### src/rtl/fifo_wr_arbiter_if.sv
// Producer handshake plus FIFO write-port bundle for the shared write arbiter.
// The master modport is the arbiter's view; slave is the producers/FIFO side.
interface fifo_wr_arbiter_if #(
    parameter int WIDTH = 8,
    parameter int NREQ  = 4,
    parameter int ID_W  = $clog2(NREQ)
) ();
    logic [NREQ-1:0]       req_valid;
    logic [NREQ-1:0]       req_last;
    logic [NREQ*WIDTH-1:0] req_data;
    logic [NREQ-1:0]       req_ready;
    logic                  fifo_full;
    logic                  fifo_wr_en;
    logic [WIDTH-1:0]      fifo_wr_data;
    logic [ID_W-1:0]       grant_id;
    logic                  busy;

    modport master (
        input  req_valid, req_last, req_data, fifo_full,
        output req_ready, fifo_wr_en, fifo_wr_data, grant_id, busy
    );

    modport slave (
        output req_valid, req_last, req_data, fifo_full,
        input  req_ready, fifo_wr_en, fifo_wr_data, grant_id, busy
    );
endinterface

### src/rtl/fifo_wr_arbiter.sv
// Round-robin burst arbiter sharing one synchronous FIFO write port between NREQ producers.
// A grant lasts until a last-flagged beat or MAX_BURST accepted beats, with one idle cycle between grants.
module fifo_wr_arbiter #(
    parameter int WIDTH     = 8,
    parameter int NREQ      = 4,
    parameter int MAX_BURST = 8,
    parameter int ID_W      = $clog2(NREQ)
) (
    input  logic              clk,
    input  logic              rst_n,
    input  logic              clr,
    fifo_wr_arbiter_if.master bus
);
    localparam int CNT_W = $clog2(MAX_BURST + 1);

    localparam logic [0:0] IDLE  = 1'b0;
    localparam logic [0:0] BURST = 1'b1;

    localparam logic [ID_W-1:0]  LAST_ID   = ID_W'(NREQ - 1);
    localparam logic [CNT_W-1:0] CNT_LIMIT = CNT_W'(MAX_BURST - 1);

    logic [0:0]       state_q,   state_d;
    logic [ID_W-1:0]  rrPtr_q,   rrPtr_d;
    logic [ID_W-1:0]  grantId_q, grantId_d;
    logic [CNT_W-1:0] beatCnt_q, beatCnt_d;

    logic             anyValid;
    logic [ID_W-1:0]  selIdx;
    logic             inBurst;
    logic             ownerValid;
    logic             ownerLast;
    logic [WIDTH-1:0] ownerData;
    logic [NREQ-1:0]  readyVec;
    logic             accept;
    logic             termBeat;

    // Lowest valid index at or after ptr wins; otherwise wrap to the lowest valid index overall.
    function automatic logic [ID_W-1:0] rrSelect(input logic [NREQ-1:0] valid,
                                                 input logic [ID_W-1:0] ptr);
        logic [ID_W-1:0] pickAny;
        logic [ID_W-1:0] pickUp;
        logic            hitUp;
        pickAny = '0;
        pickUp  = '0;
        hitUp   = 1'b0;
        for (int k = NREQ - 1; k >= 0; k--) begin
            if (valid[k]) begin
                pickAny = ID_W'(k);
                if (ID_W'(k) >= ptr) begin
                    pickUp = ID_W'(k);
                    hitUp  = 1'b1;
                end
            end
        end
        return hitUp ? pickUp : pickAny;
    endfunction

    assign anyValid = |bus.req_valid;
    assign selIdx   = rrSelect(bus.req_valid, rrPtr_q);

    // Owner signals are picked by a compare-mux so non-owner data can never leak to the FIFO.
    always_comb begin
        ownerValid = 1'b0;
        ownerLast  = 1'b0;
        ownerData  = '0;
        readyVec   = '0;
        inBurst    = (state_q == BURST) && !clr;
        for (int i = 0; i < NREQ; i++) begin
            if (grantId_q == ID_W'(i)) begin
                ownerValid  = bus.req_valid[i];
                ownerLast   = bus.req_last[i];
                ownerData   = bus.req_data[i*WIDTH +: WIDTH];
                readyVec[i] = inBurst && !bus.fifo_full;
            end
        end
        accept   = inBurst && ownerValid && !bus.fifo_full;
        termBeat = accept && (ownerLast || (beatCnt_q == CNT_LIMIT));
    end

    always_comb begin
        state_d   = state_q;
        rrPtr_d   = rrPtr_q;
        grantId_d = grantId_q;
        beatCnt_d = beatCnt_q;
        if (state_q == IDLE) begin
            if (anyValid) begin
                state_d   = BURST;
                grantId_d = selIdx;
                beatCnt_d = '0;
            end
        end else if (accept) begin
            if (termBeat) begin
                state_d   = IDLE;
                beatCnt_d = '0;
                rrPtr_d   = (grantId_q == LAST_ID) ? '0 : grantId_q + 1'b1;
            end else begin
                beatCnt_d = beatCnt_q + 1'b1;
            end
        end
    end

    // clr shares the FIFO's clear net, so it restores exactly the reset image.
    always_ff @(posedge clk or negedge rst_n) begin
        if (!rst_n) begin
            state_q   <= IDLE;
            rrPtr_q   <= '0;
            grantId_q <= '0;
            beatCnt_q <= '0;
        end else if (clr) begin
            state_q   <= IDLE;
            rrPtr_q   <= '0;
            grantId_q <= '0;
            beatCnt_q <= '0;
        end else begin
            state_q   <= state_d;
            rrPtr_q   <= rrPtr_d;
            grantId_q <= grantId_d;
            beatCnt_q <= beatCnt_d;
        end
    end

    assign bus.req_ready    = readyVec;
    assign bus.fifo_wr_en   = accept;
    assign bus.fifo_wr_data = accept ? ownerData : '0;
    assign bus.grant_id     = grantId_q;
    assign bus.busy         = (state_q == BURST);

endmodule

### src/flat_wrapper.sv
// flat-port wrapper written by rule: the top's interface ports become plain ports
module fifo_wr_arbiter_flat 
#(
    parameter int WIDTH     = 8,
    parameter int NREQ      = 4,
    parameter int MAX_BURST = 8,
    parameter int ID_W      = $clog2(NREQ)
)
  (clk, rst_n, clr, bus_req_valid, bus_req_last, bus_req_data, bus_fifo_full, bus_req_ready, bus_fifo_wr_en, bus_fifo_wr_data, bus_grant_id, bus_busy);
  fifo_wr_arbiter_if #(.WIDTH(WIDTH), .NREQ(NREQ), .ID_W(ID_W)) bus_i ();
  input  logic clk;
  input  logic rst_n;
  input  logic clr;
  input wire logic [$bits(bus_i.req_valid)-1:0] bus_req_valid;
  input wire logic [$bits(bus_i.req_last)-1:0] bus_req_last;
  input wire logic [$bits(bus_i.req_data)-1:0] bus_req_data;
  input wire logic [$bits(bus_i.fifo_full)-1:0] bus_fifo_full;
  output wire logic [$bits(bus_i.req_ready)-1:0] bus_req_ready;
  output wire logic [$bits(bus_i.fifo_wr_en)-1:0] bus_fifo_wr_en;
  output wire logic [$bits(bus_i.fifo_wr_data)-1:0] bus_fifo_wr_data;
  output wire logic [$bits(bus_i.grant_id)-1:0] bus_grant_id;
  output wire logic [$bits(bus_i.busy)-1:0] bus_busy;
  assign bus_i.req_valid = bus_req_valid;
  assign bus_i.req_last = bus_req_last;
  assign bus_i.req_data = bus_req_data;
  assign bus_i.fifo_full = bus_fifo_full;
  assign bus_req_ready = bus_i.req_ready;
  assign bus_fifo_wr_en = bus_i.fifo_wr_en;
  assign bus_fifo_wr_data = bus_i.fifo_wr_data;
  assign bus_grant_id = bus_i.grant_id;
  assign bus_busy = bus_i.busy;
  fifo_wr_arbiter #(.WIDTH(WIDTH), .NREQ(NREQ), .MAX_BURST(MAX_BURST), .ID_W(ID_W)) u_core (.clk(clk), .rst_n(rst_n), .clr(clr), .bus(bus_i));
endmodule
### config.mk
export PLATFORM = asap7
export DESIGN_NAME = fifo_wr_arbiter_flat
export DESIGN_NICKNAME = d
export VERILOG_FILES = /design/src/rtl/fifo_wr_arbiter_if.sv /design/src/rtl/fifo_wr_arbiter.sv /design/src/flat_wrapper.sv
export SDC_FILE = /design/constraint.sdc
export NUM_CORES = 1
export LEC_CHECK = 0
export BUFFER_PORTS_ARGS = -buffer_cell BUFx2_ASAP7_75t_R
export CAP_MARGIN = 20
export CORE_UTILIZATION = 40
export CORNER = WC
export DETAILED_ROUTE_END_ITERATION = 10
export PLACE_DENSITY = 0.71
export SYNTH_ARGS = -nofsm -noshare
export SYNTH_HDL_FRONTEND = slang
export SYNTH_SLANG_ARGS = --single-unit
### constraint.sdc
# times in ps, capacitances in fF
create_clock -name clk -period 924 [get_ports clk]
set_clock_uncertainty 20 [all_clocks]
set_input_delay 184.8 -clock clk [delete_from_list [all_inputs] [get_ports clk]]
set_output_delay 184.8 -clock clk [all_outputs]
set_load 10 [all_outputs]
==> out/results.md, run 1 <==
| Parameter | This run |
| --- | --- |
| Max frequency | 1.24 GHz |
| Slew at the pin with the worst max-slew slack | 216 ps |
| Power per cell area | 1260 nW/um^2 |
| Clock latency on the worst-skew pair | 56 ps |
| Area of the placeable core | 36.9 sq um |
| Clock transition at the registers of the reported paths | 27 ps |
| Most common cell after layout, fill and taps aside | BUFx2_ASAP7_75t_R |
| CP arrival | 598 ps |
| Reg2reg end | u_core.beatCnt_q[2] |
| Cells after synthesis | 150 |
| Overall power | 0.0261 mW |
| Hold WC Path Type | reg -> reg |
| Global routing usage summed across all routing layers | 7.50% |
| Overall overflow remaining after global route | 0 |
| Count of distinct cell types in the synthesized netlist | 26 |
| Share of the clock period used by the worst path | 86.9% |
| CTS tree | built |
| Maximum vdd drop | 0.357 mV |
| Starting utilization of the core area | 42.8% |
| Net total in the final layout | 250 |
| Inserted Clock Buffers | 3 |
| Portion of the post-synthesis area used by sequential elements | 21.6% |
| Routed vias/inst | 6.17 |
| DRC marker count from the first detailed-route iteration | 53 |
| Maximum Capacitance Violations | 0 |
| Number of stages on the worst hold path | 2 |
| Post-Layout Inst Area | 20.6 sq um |
| Hold endpoint | u_core.beatCnt_q[3] |
| Number of buffers inserted to repair setup after CTS | 0 |
| Width of the die | 8.28 um |
| Root buffer selected by CTS | BUFx2_ASAP7_75t_R |
| Number of port buffers | 59 |
| Largest net degree at the start of global routing | 20 |
| Shortest period the worst path allows | 803 ps |
| Via total after detailed routing | 1,536 |
| Leakage power | 242 nW |
| Number of flip-flops and latches in the synthesized netlist | 9 |
| Number of pins with negative max-slew slack in the final report | 0 |
| Fin Setup TNS | 0 ps |
| Quantity of gates resized following cts | 0 |
| Most frequent cells in the layout | BUFx2_ASAP7_75t_R (65), AO21x1_ASAP7_75t_R (21), AND2x2_ASAP7_75t_R (19) |
| # DRC | 0 |
| Yosys warning count | 1 |
| Synth-to-layout area growth | 30.7% |
| Kind of critical path | reg -> out |
| Router iterations before antenna repair | 2 |
| Predominant post-synthesis flop cell | DFFASRHQNx1_ASAP7_75t_R |
| Hold bufs inserted after CTS | 0 |
| Final setup violation count | 0 |
| Max H-tree Level | 1 |
| Number of hold violations in the final report | 0 |
| Routability congestion estimate from global placement | 0.530 |
| Critical path startpoint category | flip-flop |
| Clock tree buffer depth | 2 |
| Reg2Reg Depth | 6 |
| Worst hold start | u_core.beatCnt_q[3] |
| Placement row count | 22 |
| Share of layout cells above drive strength 1 | 57.6% |
| Area of the mapped netlist | 15.8 sq um |
| R2R setup slack | 346 ps |
| Number of nets still failing antenna checks after routing | 0 |
| HPWL after DPL | 339 um |
| First-pass GRT wire length | 654 um |
| Setup repair after global routing missed its margin | no |
| Worst reg2reg path startpoint | u_core.bus.grant_id[0] |
| Clock sink total | 9 |
| Cell area after placement | 20.3 sq um |
| CP Capture Type | output pin |
| Vias in the first global route | 1,500 |
| Aggregate routed wire length | 410 um |
| IO Pins | 60 |
| Post-synthesis average cell area | 0.105 sq um |
| CP Data Required Time | 719 ps |
| CP max FO | 19 |
| Overall die area | 68.6 sq um |
| Die outline height | 8.28 um |
| Routed wirelength normalized by instance count | 1.65 um |
| Async set-or-reset flop fraction in the synthesized netlist | 100% |
| Beginning of the critical path | u_core.bus.grant_id[0] |
| Run status | complete, no violations |
| Number of antenna cells inserted | 0 |
| Max-slew headroom | 32.6% |
## layout make-up
type,count,area [sq um]
Clock buffer,4,0.292
Tap cell,44,1.28
Timing Repair Buffer,61,4.45
Inverter,18,0.802
Fill cell,216,16.3
Multi-Input combinational cell,104,10.0
Tie cell,9,0.394
Sequential cell,9,3.41
## synth_stat cells (2+ instances only)
master	n	area [sq um]
AND2x2_ASAP7_75t_R	19	1.66
AO32x1_ASAP7_75t_R	2	0.233
OR2x2_ASAP7_75t_R	9	0.787
INVx1_ASAP7_75t_R	17	0.744
OA211x2_ASAP7_75t_R	17	1.98
BUFx6f_ASAP7_75t_R	2	0.292
BUFx3_ASAP7_75t_R	2	0.175
NOR2x1_ASAP7_75t_R	2	0.175
DFFASRHQNx1_ASAP7_75t_R	9	3.41
AND4x1_ASAP7_75t_R	2	0.204
AND3x1_ASAP7_75t_R	6	0.525
NAND2x1_ASAP7_75t_R	8	0.700
AO21x1_ASAP7_75t_R	21	1.84
BUFx2_ASAP7_75t_R	13	0.948
OR3x1_ASAP7_75t_R	7	0.612
OA21x2_ASAP7_75t_R	4	0.408
## critical path, stage by stage (launching register included)
cell and delay (ps):
DFFASRHQNx1_ASAP7_75t_R 178, NAND2x1_ASAP7_75t_R 27, OA211x2_ASAP7_75t_R 61, OR3x1_ASAP7_75t_R 80
INVx1_ASAP7_75t_R 78, OA211x2_ASAP7_75t_R 55, BUFx2_ASAP7_75t_R 58
## how the worst max path moves through the flow
stage | to | slack, ps
after global routing | bus_fifo_wr_data[2] | 94
after floorplan | bus_fifo_wr_data[0] | 240
after CTS | bus_fifo_wr_data[5] | 122
after detailed placement | bus_fifo_wr_data[5] | 154
after global placement | bus_fifo_wr_data[6] | 161
final | bus_fifo_wr_data[2] | 121
## where the power goes
group	internal (mW)	total [mW]	switching, mW
clock network	0.00340	0.00638	0.00298
registers	0.00572	0.00649	0.000753
logic	0.00668	0.0132	0.00629
total	0.0158	0.0261	0.0100
## layer usage
layer | global-route usage, % | vias to the layer above | wire length [um]
M1 | - | 606 | -
M2 | 14.0 | 796 | 131
M3 | 15.8 | 96 | 192
M4 | 3.41 | 38 | 46
M5 | 3.26 | 0 | 38
M6 | 0 | 0 | 0
M7 | 0 | - | 0
## sequential cells by signal, indices dropped and copies added, names as in the netlist
name                 flops
u_core.beatCnt_q         4
u_core.bus.grant_id      2
u_core.bus.busy          1
u_core.rrPtr_q           2
## kinds of logic (layout without fill, tap and decap cells)
group	count (synthesis)	count (layout)	share of synthesized area, %
other	1	9	0.277
xor gates and xnor gates	1	1	1.02
buffers and inverters	36	83	14.8
and+or+nand+nor	55	55	30.9
DFF	9	9	21.6
AOI/OAI and AO/OA	48	48	31.4
## through the flow
| stage | hold slack (ps) | std cells | utilization [%] | setup WS (ps) |
|---|---|---|---|---|
| global route | 78.4 | 249 | 55.9 | 93.9 |
| detailed placement | 75.5 | 245 | 55.1 | 154 |
| CTS | 75.2 | 249 | 55.9 | 122 |
| finish | 74.4 | 249 | 55.9 | 121 |
| global placement | 76.0 | 245 | 55.1 | 161 |
| floorplan | 72.8 | 158 | - | 240 |
Power figures use the tool's default switching activity.
==> run 2, diff against run 1 <==
--- a/config.mk
+++ b/config.mk
@@ -10,6 +10,7 @@
 export CORE_UTILIZATION = 40
 export CORNER = WC
 export DETAILED_ROUTE_END_ITERATION = 10
+export MAX_ROUTING_LAYER = M5
 export PLACE_DENSITY = 0.71
 export SYNTH_ARGS = -nofsm -noshare
 export SYNTH_HDL_FRONTEND = slang
==> out/results.md, run 2 (synthesis gave the netlist of run 1 again) <==
| Parameter | This run | Delta |
| --- | --- | --- |
| Run status | complete, no violations |  |
| Area of the placeable core | 36.9 sq um | unchanged |
| Final setup violation count | 0 | unchanged |
| Router iterations before antenna repair | 3 | +1 |
| CP max FO | 19 | unchanged |
| Routability congestion estimate from global placement | 0.596 | +12% |
| Max frequency | 1.25 GHz | about the same |
| Vias in the first global route | 1,481 | -1.3% |
| Reg2Reg Depth | 6 | unchanged |
| Kind of critical path | reg -> out |  |
| Die outline height | 8.28 um | unchanged |
| Overall overflow remaining after global route | 0 | unchanged |
| Number of antenna cells inserted | 0 | unchanged |
| Setup slack of the critical path after layout | 121 ps | +0.268 ps |
| Number of port buffers | 59 | unchanged |
| Most frequent cells in the layout | BUFx2_ASAP7_75t_R (65), AO21x1_ASAP7_75t_R (21), AND2x2_ASAP7_75t_R (19) |  |
| Maximum Capacitance Violations | 0 | unchanged |
| Root buffer selected by CTS | BUFx2_ASAP7_75t_R |  |
| DRC marker count from the first detailed-route iteration | 45 | -15% |
| Inserted Clock Buffers | 3 | unchanged |
| Leakage power | 242 nW | unchanged |
| Number of stages on the worst hold path | 2 | unchanged |
| Maximum vdd drop | 0.306 mV | -14% |
| Hold endpoint | u_core.beatCnt_q[3] |  |
| Routed vias/inst | 6.06 | -1.8% |
| Finished Layout Cells | 249 | unchanged |
| Net total in the final layout | 250 | unchanged |
| Share of the clock period used by the worst path | 86.9% | about the same |
| CP Data Required Time | 719 ps | about the same |
| Routed wirelength normalized by instance count | 1.65 um | +0.24% |
| R2R setup slack | 348 ps | +3 ps |
| Slew at the pin with the worst max-slew slack | 215 ps | -0.334 ps |
| Largest reg by FF count | u_core.beatCnt_q |  |
| HPWL after DPL | 335 um | -1.2% |
| Hold bufs inserted after CTS | 0 | unchanged |
| Critical path startpoint category | flip-flop |  |
| Power per cell area | 1270 nW/um^2 | +0.54% |
| Fin Setup TNS | 0 ps | unchanged |
| Clock transition at the registers of the reported paths | 28 ps | about the same |
| Worst hold start | u_core.beatCnt_q[3] |  |
| Clock latency on the worst-skew pair | 57 ps | about the same |
| CP Capture Type | output pin |  |
| Overall die area | 68.6 sq um | unchanged |
| Number of buffers inserted to repair setup after CTS | 0 | unchanged |
| Via total after detailed routing | 1,508 | -1.8% |
| Clock tree buffer depth | 2 | unchanged |
| Clock sink total | 9 | unchanged |
| Number of filler cells placed in the layout | 215 | -0.46% |
| Quantity of gates resized following cts | 0 | unchanged |
| Worst hold slack | 74.6 ps | +0.255 ps |
| Number of pins with negative max-slew slack in the final report | 0 | unchanged |
| Share of layout cells above drive strength 1 | 57.6% | unchanged |
| Synth-to-layout area growth | 30.7% | unchanged |
| Worst reg2reg path startpoint | u_core.bus.grant_id[0] |  |
| Cell Count Post-Placement | 245 | unchanged |
| Global routing usage summed across all routing layers | 9.68% | +2.2 points |
| Flip-flop count of the largest register after layout | 4 | unchanged |
| Starting utilization of the core area | 42.8% | unchanged |
| IO Pins | 60 | unchanged |
| Reg2reg end | u_core.beatCnt_q[2] |  |
| CP arrival | 598 ps | about the same |
| CTS tree | built |  |
| Hold WC Path Type | reg -> reg |  |
| Worst Setup Slack post-DPL | 153 ps | -0.296 ps |
| Number of hold violations in the final report | 0 | unchanged |
| Max-slew headroom | 32.7% | +0.10 points |
| Width of the die | 8.28 um | unchanged |
| Largest net degree at the start of global routing | 20 | unchanged |
| Number of nets still failing antenna checks after routing | 0 | unchanged |
| Aggregate routed wire length | 411 um | +0.24% |
| Setup repair after global routing missed its margin | no |  |
| Max H-tree Level | 1 | unchanged |
| Most common cell after layout, fill and taps aside | BUFx2_ASAP7_75t_R |  |
| Shortest period the worst path allows | 803 ps | -0.268 ps |
| First-pass GRT wire length | 656 um | +0.31% |
| # DRC | 0 | unchanged |
| Placement row count | 22 | unchanged |
==> run 2: cell counts in the layout (fill, tap and decap cells not counted) <==
No cell type changed its count.
==> run 2: worst max-delay path, stage by stage (launching register included) <==
cell	delay [ps]
DFFASRHQNx1_ASAP7_75t_R	177
NAND2x1_ASAP7_75t_R	27
OA211x2_ASAP7_75t_R	61
OR3x1_ASAP7_75t_R	80
INVx1_ASAP7_75t_R	77
OA211x2_ASAP7_75t_R	54
BUFx2_ASAP7_75t_R	58
==> run 2: worst max path at each step <==
stage / startpoint / to / slack (ps) / cells after the start
2_1_floorplan: bus_req_valid[0] / bus_fifo_wr_data[0] / 240 / 7
3_3_place_gp: bus_req_valid[0] / bus_fifo_wr_data[6] / 161 / 7
3_5_place_dp: bus_req_valid[2] / bus_fifo_wr_data[5] / 153 / 7
4_1_cts: u_core.bus.grant_id[0] / bus_fifo_wr_data[5] / 121 / 6
5_1_grt: u_core.bus.grant_id[0] / bus_fifo_wr_data[4] / 93 / 6
6_report: u_core.bus.grant_id[0] / bus_fifo_wr_data[5] / 121 / 6
==> run 2: where the power goes <==
group          switching, mW  internal, mW  total (mW)
Combinational        0.00633       0.00668      0.0132
Sequential          0.000754       0.00572     0.00649
Clock                0.00308       0.00340     0.00648
==> run 2: area by class of cell <==
class	count	area [sq um]	area share, %
Multi-Input combinational cell	104	10.0	48.5
Timing Repair Buffer	61	4.45	21.6
Sequential cell	9	3.41	16.5
Tap cell	44	1.28	6.22
Inverter	18	0.802	3.89
Tie cell	9	0.394	1.91
Clock buffer	4	0.292	1.41
==> run 2: per-stage QoR <==
stage,util (%),power (mW),area (sq um)
5_1_grt,55.9,0.0272,20.6
4_1_cts,55.9,0.0263,20.6
3_5_place_dp,55.1,0.0198,20.3
3_3_place_gp,55.1,0.0196,20.3
2_1_floorplan,-,0.0164,16.1
6_report,55.9,0.0262,20.6
==> run 2: layer usage <==
layer	part of all wire [%]	vias up	wire length [um]	GRT usage, %
M1	-	606	-	-
M2	35	776	145	15.1
M3	48	88	196	15.8
M4	8.3	38	34	2.44
M5	8.3	0	34	2.62
M6	0	0	0	-
M7	0	-	0	-
==> run 3, diff against run 2 <==
--- a/config.mk
+++ b/config.mk
@@ -5,13 +5,15 @@
 export SDC_FILE = /design/constraint.sdc
 export NUM_CORES = 1
 export LEC_CHECK = 0
+export ABC_AREA = 1
 export BUFFER_PORTS_ARGS = -buffer_cell BUFx2_ASAP7_75t_R
 export CAP_MARGIN = 20
+export CORE_MARGIN = 2.5
 export CORE_UTILIZATION = 40
 export CORNER = WC
 export DETAILED_ROUTE_END_ITERATION = 10
 export MAX_ROUTING_LAYER = M5
-export PLACE_DENSITY = 0.71
+export PLACE_DENSITY = 0.73
 export SYNTH_ARGS = -nofsm -noshare
 export SYNTH_HDL_FRONTEND = slang
 export SYNTH_SLANG_ARGS = --single-unit
==> constraint.sdc (replaced) <==
# times in ps, capacitances in fF
create_clock -name clk -period 700 [get_ports clk]
set_clock_uncertainty 20 [all_clocks]
set_input_delay 140 -clock clk [delete_from_list [all_inputs] [get_ports clk]]
set_output_delay 140 -clock clk [all_outputs]
set_load 10 [all_outputs]
==> out/results.md, run 3 <==
| Parameter | This run | Delta |
| --- | --- | --- |
| Number of nets still failing antenna checks after routing | 0 | unchanged |
| Starting utilization of the core area | 43.6% | +0.74 points |
| IO Pins | 60 | unchanged |
| Root buffer selected by CTS | BUFx2_ASAP7_75t_R |  |
| Cells after synthesis | 139 | -7.3% |
| Number of port buffers | 59 | unchanged |
| Inserted Clock Buffers | 3 | unchanged |
| Kind of critical path | reg -> out |  |
| # DRC | 0 | unchanged |
| Hold bufs inserted after CTS | 0 | unchanged |
| DRC marker count from the first detailed-route iteration | 62 | +38% |
| Shortest period the worst path allows | 667 ps |  |
| Synth-to-layout area growth | 31.0% |  |
| Most frequently used cell type in the post-synthesis netlist | AND3x1_ASAP7_75t_R |  |
| Max H-tree Level | 1 | unchanged |
| First-pass GRT wire length | 713 um | +8.7% |
| CP Capture Type | output pin |  |
| Most used standard cells in the synthesized netlist | AND3x1_ASAP7_75t_R (17), INVx1_ASAP7_75t_R (15), AOI21x1_ASAP7_75t_R (11), NAND2x1_ASAP7_75t_R (11), OR3x1_ASAP7_75t_R (11) |  |
| Final setup violation count | 0 | unchanged |
| Worst reg2reg path startpoint | u_core.bus.grant_id[1] |  |
| Post-synthesis average cell area | 0.118 sq um | +12% |
| Routed wirelength normalized by instance count | 1.96 um | +19% |
| Vias in the first global route | 1,380 | -6.8% |
| Slew at the pin with the worst max-slew slack | 98.0 ps | -117 ps |
| Most frequent cells in the layout | BUFx2_ASAP7_75t_R (66), AND3x1_ASAP7_75t_R (17), INVx1_ASAP7_75t_R (15) |  |
| Routed vias/inst | 5.98 | -1.2% |
| Largest net degree at the start of global routing | 28 | +40% |
| Router iterations before antenna repair | 4 | +1 |
| M3 Wirelength | 206 um | +5.1% |
| Number of hold violations in the final report | 0 | unchanged |
| Number of antenna cells inserted | 0 | unchanged |
| Share of the clock period used by the worst path | 95.3% |  |
| Reg2Reg Depth | 8 | +2 |
| Flip-flop count of the largest register after layout | 4 | unchanged |
| Portion of synthesized cell area occupied by the leading cell type | 20.9% | -0.73 points |
| Routability congestion estimate from global placement | 0.592 | -0.74% |
| Via total after detailed routing | 1,460 | -3.2% |
| CP Data Required Time | 540 ps | -179 ps |
| Adder and majority gate portion of the synthesized area | 0% | unchanged |
| Most common cell after layout, fill and taps aside | BUFx2_ASAP7_75t_R |  |
| CTS tree | built |  |
| Post-Layout Inst Area | 21.4 sq um | +3.8% |
| Placement row count | 22 | unchanged |
| Portion of the post-synthesis area used by sequential elements | 20.9% | -0.73 points |
| Compound-cell area share of the yosys netlist | 27.3% | -4.1 points |
| Area of the mapped netlist | 16.3 sq um | +3.5% |
| Run status | complete, no violations |  |
| Max frequency | 1.50 GHz |  |
| Setup repair after global routing missed its margin | no |  |
| M4 Routed Length | 61 um | +79% |
| Maximum Capacitance Violations | 0 | unchanged |
| Overall die area | 130 sq um | +89% |
| Die outline height | 11.4 um | +38% |
| Area contributors post-synth | DFFASRHQNx1_ASAP7_75t_R (21%), AND3x1_ASAP7_75t_R (9.1%), AOI21x1_ASAP7_75t_R (7.9%) |  |
| Dominant combinational cell family by area after synthesis | simple AND/OR/NAND/NOR gates |  |
| Width of the die | 11.4 um | +38% |
| Critical path startpoint category | flip-flop |  |
| Share of layout cells above drive strength 1 | 43.0% | -15 points |
| Number of flip-flops and latches in the synthesized netlist | 9 | unchanged |
| Post-synthesis xor/xnor area fraction | 1.96% | +0.95 points |
| Predominant post-synthesis flop cell | DFFASRHQNx1_ASAP7_75t_R |  |
| Simple-gate portion of the synthesized area | 35.1% | +4.1 points |
| HPWL after DPL | 414 um | +24% |
| Dominant cell type by area after synthesis | DFFASRHQNx1_ASAP7_75t_R |  |
| CP arrival | 507 ps | -91 ps |
| Power per cell area | 1970 nW/um^2 | +55% |
| Leakage power | 246 nW | +1.4% |
| Global routing usage summed across all routing layers | 5.78% | -3.9 points |
| Quantity of gates resized following cts | 0 | unchanged |
| Number of pins with negative max-slew slack in the final report | 0 | unchanged |
| Worst hold slack | 61.4 ps | -13.2 ps |
| Sum of routed wire segments on M2 | 154 um | +6.2% |
| Area of the placeable core | 37.5 sq um | +1.7% |
| Largest reg by FF count | u_core.beatCnt_q |  |
| Cell area after placement | 21.1 sq um | +3.9% |
| Fin Setup TNS | 0 ps | unchanged |
| Async set-or-reset flop fraction in the synthesized netlist | 100% | unchanged |
| Beginning of the critical path | u_core.bus.grant_id[1] |  |
| CP max FO | 13 | -6 |
| Max-slew headroom | 69.4% | +37 points |
| Hold WC Path Type | in -> async |  |
| Yosys warning count | 1 | unchanged |
| Clock transition at the registers of the reported paths | 27 ps | about the same |
| Number of buffers inserted to repair setup after CTS | 0 | unchanged |
| Overall overflow remaining after global route | 0 | unchanged |
| Clock tree buffer depth | 2 | unchanged |
| Net total in the final layout | 245 | -2.0% |
| Clock sink total | 9 | unchanged |
| Clock latency on the worst-skew pair | 56 ps | about the same |
| Maximum vdd drop | 0.670 mV | +120% |
| Count of distinct cell types in the synthesized netlist | 29 | +12% |
| Aggregate routed wire length | 479 um | +17% |
-- run 3: final timing paths --
kind	slack, ps	end
worst min-delay path	61	u_core.rrPtr_q[1]
worst max register to register	189	u_core.rrPtr_q[0]
max in group asynchronous	578	u_core.beatCnt_q[1]
worst max-delay path	33	bus_fifo_wr_data[5]
min in group clk	72	u_core.rrPtr_q[0]
worst min register to register	72	u_core.rrPtr_q[0]
-- run 3: kinds of logic (layout without fill, tap and decap cells) --
family / after synthesis / in the layout
AOI/OAI and AO/OA: 38 / 38
xor gates and xnor gates: 2 / 2
buffers and inverters: 31 / 84
DFF: 9 / 9
other: 1 / 9
and+or+nand+nor: 58 / 58
-- run 3: layer usage --
layer	track usage, %	vias to the layer above	share of wire [%]
M1	-	588	-
M7	-	-	0
M5	3.11	0	12
M6	-	0	0
M2	8.54	734	32
M3	8.03	100	43
M4	2.25	38	13
-- run 3: through the flow --
step	instances	power [mW]	setup slack [ps]	util (%)
3_5_place_dp	240	0.0340	90.0	56.3
2_1_floorplan	147	0.0290	125	-
5_1_grt	244	0.0443	9.98	57.1
4_1_cts	244	0.0426	29.2	57.1
3_3_place_gp	240	0.0336	98.0	56.3
6_report	244	0.0422	33.2	57.1
-- run 3: cell type report --
type                       count  area (sq um)
fill                         197          16.1
timing repair buffer          63          4.64
tie                            9         0.394
sequential                     9          3.41
clock buffer                   4         0.292
multi-input combinational     98          10.5
inverter                      17         0.889
tap                           44          1.28
-- run 3: power breakdown --
group / internal, mW / switching [mW] / total [mW]
Sequential: 0.00967 / 0.00143 / 0.0111
Clock: 0.00449 / 0.00397 / 0.00846
Combinational: 0.00941 / 0.0129 / 0.0226
-- run 3: critical path, cell delays in order, from the launching register on --
cell and delay (ps):
DFFASRHQNx1_ASAP7_75t_R 122, BUFx2_ASAP7_75t_R 77, AND3x1_ASAP7_75t_R 58, INVx1_ASAP7_75t_R 20, AOI21x1_ASAP7_75t_R 52, OA211x2_ASAP7_75t_R 56, BUFx2_ASAP7_75t_R 59
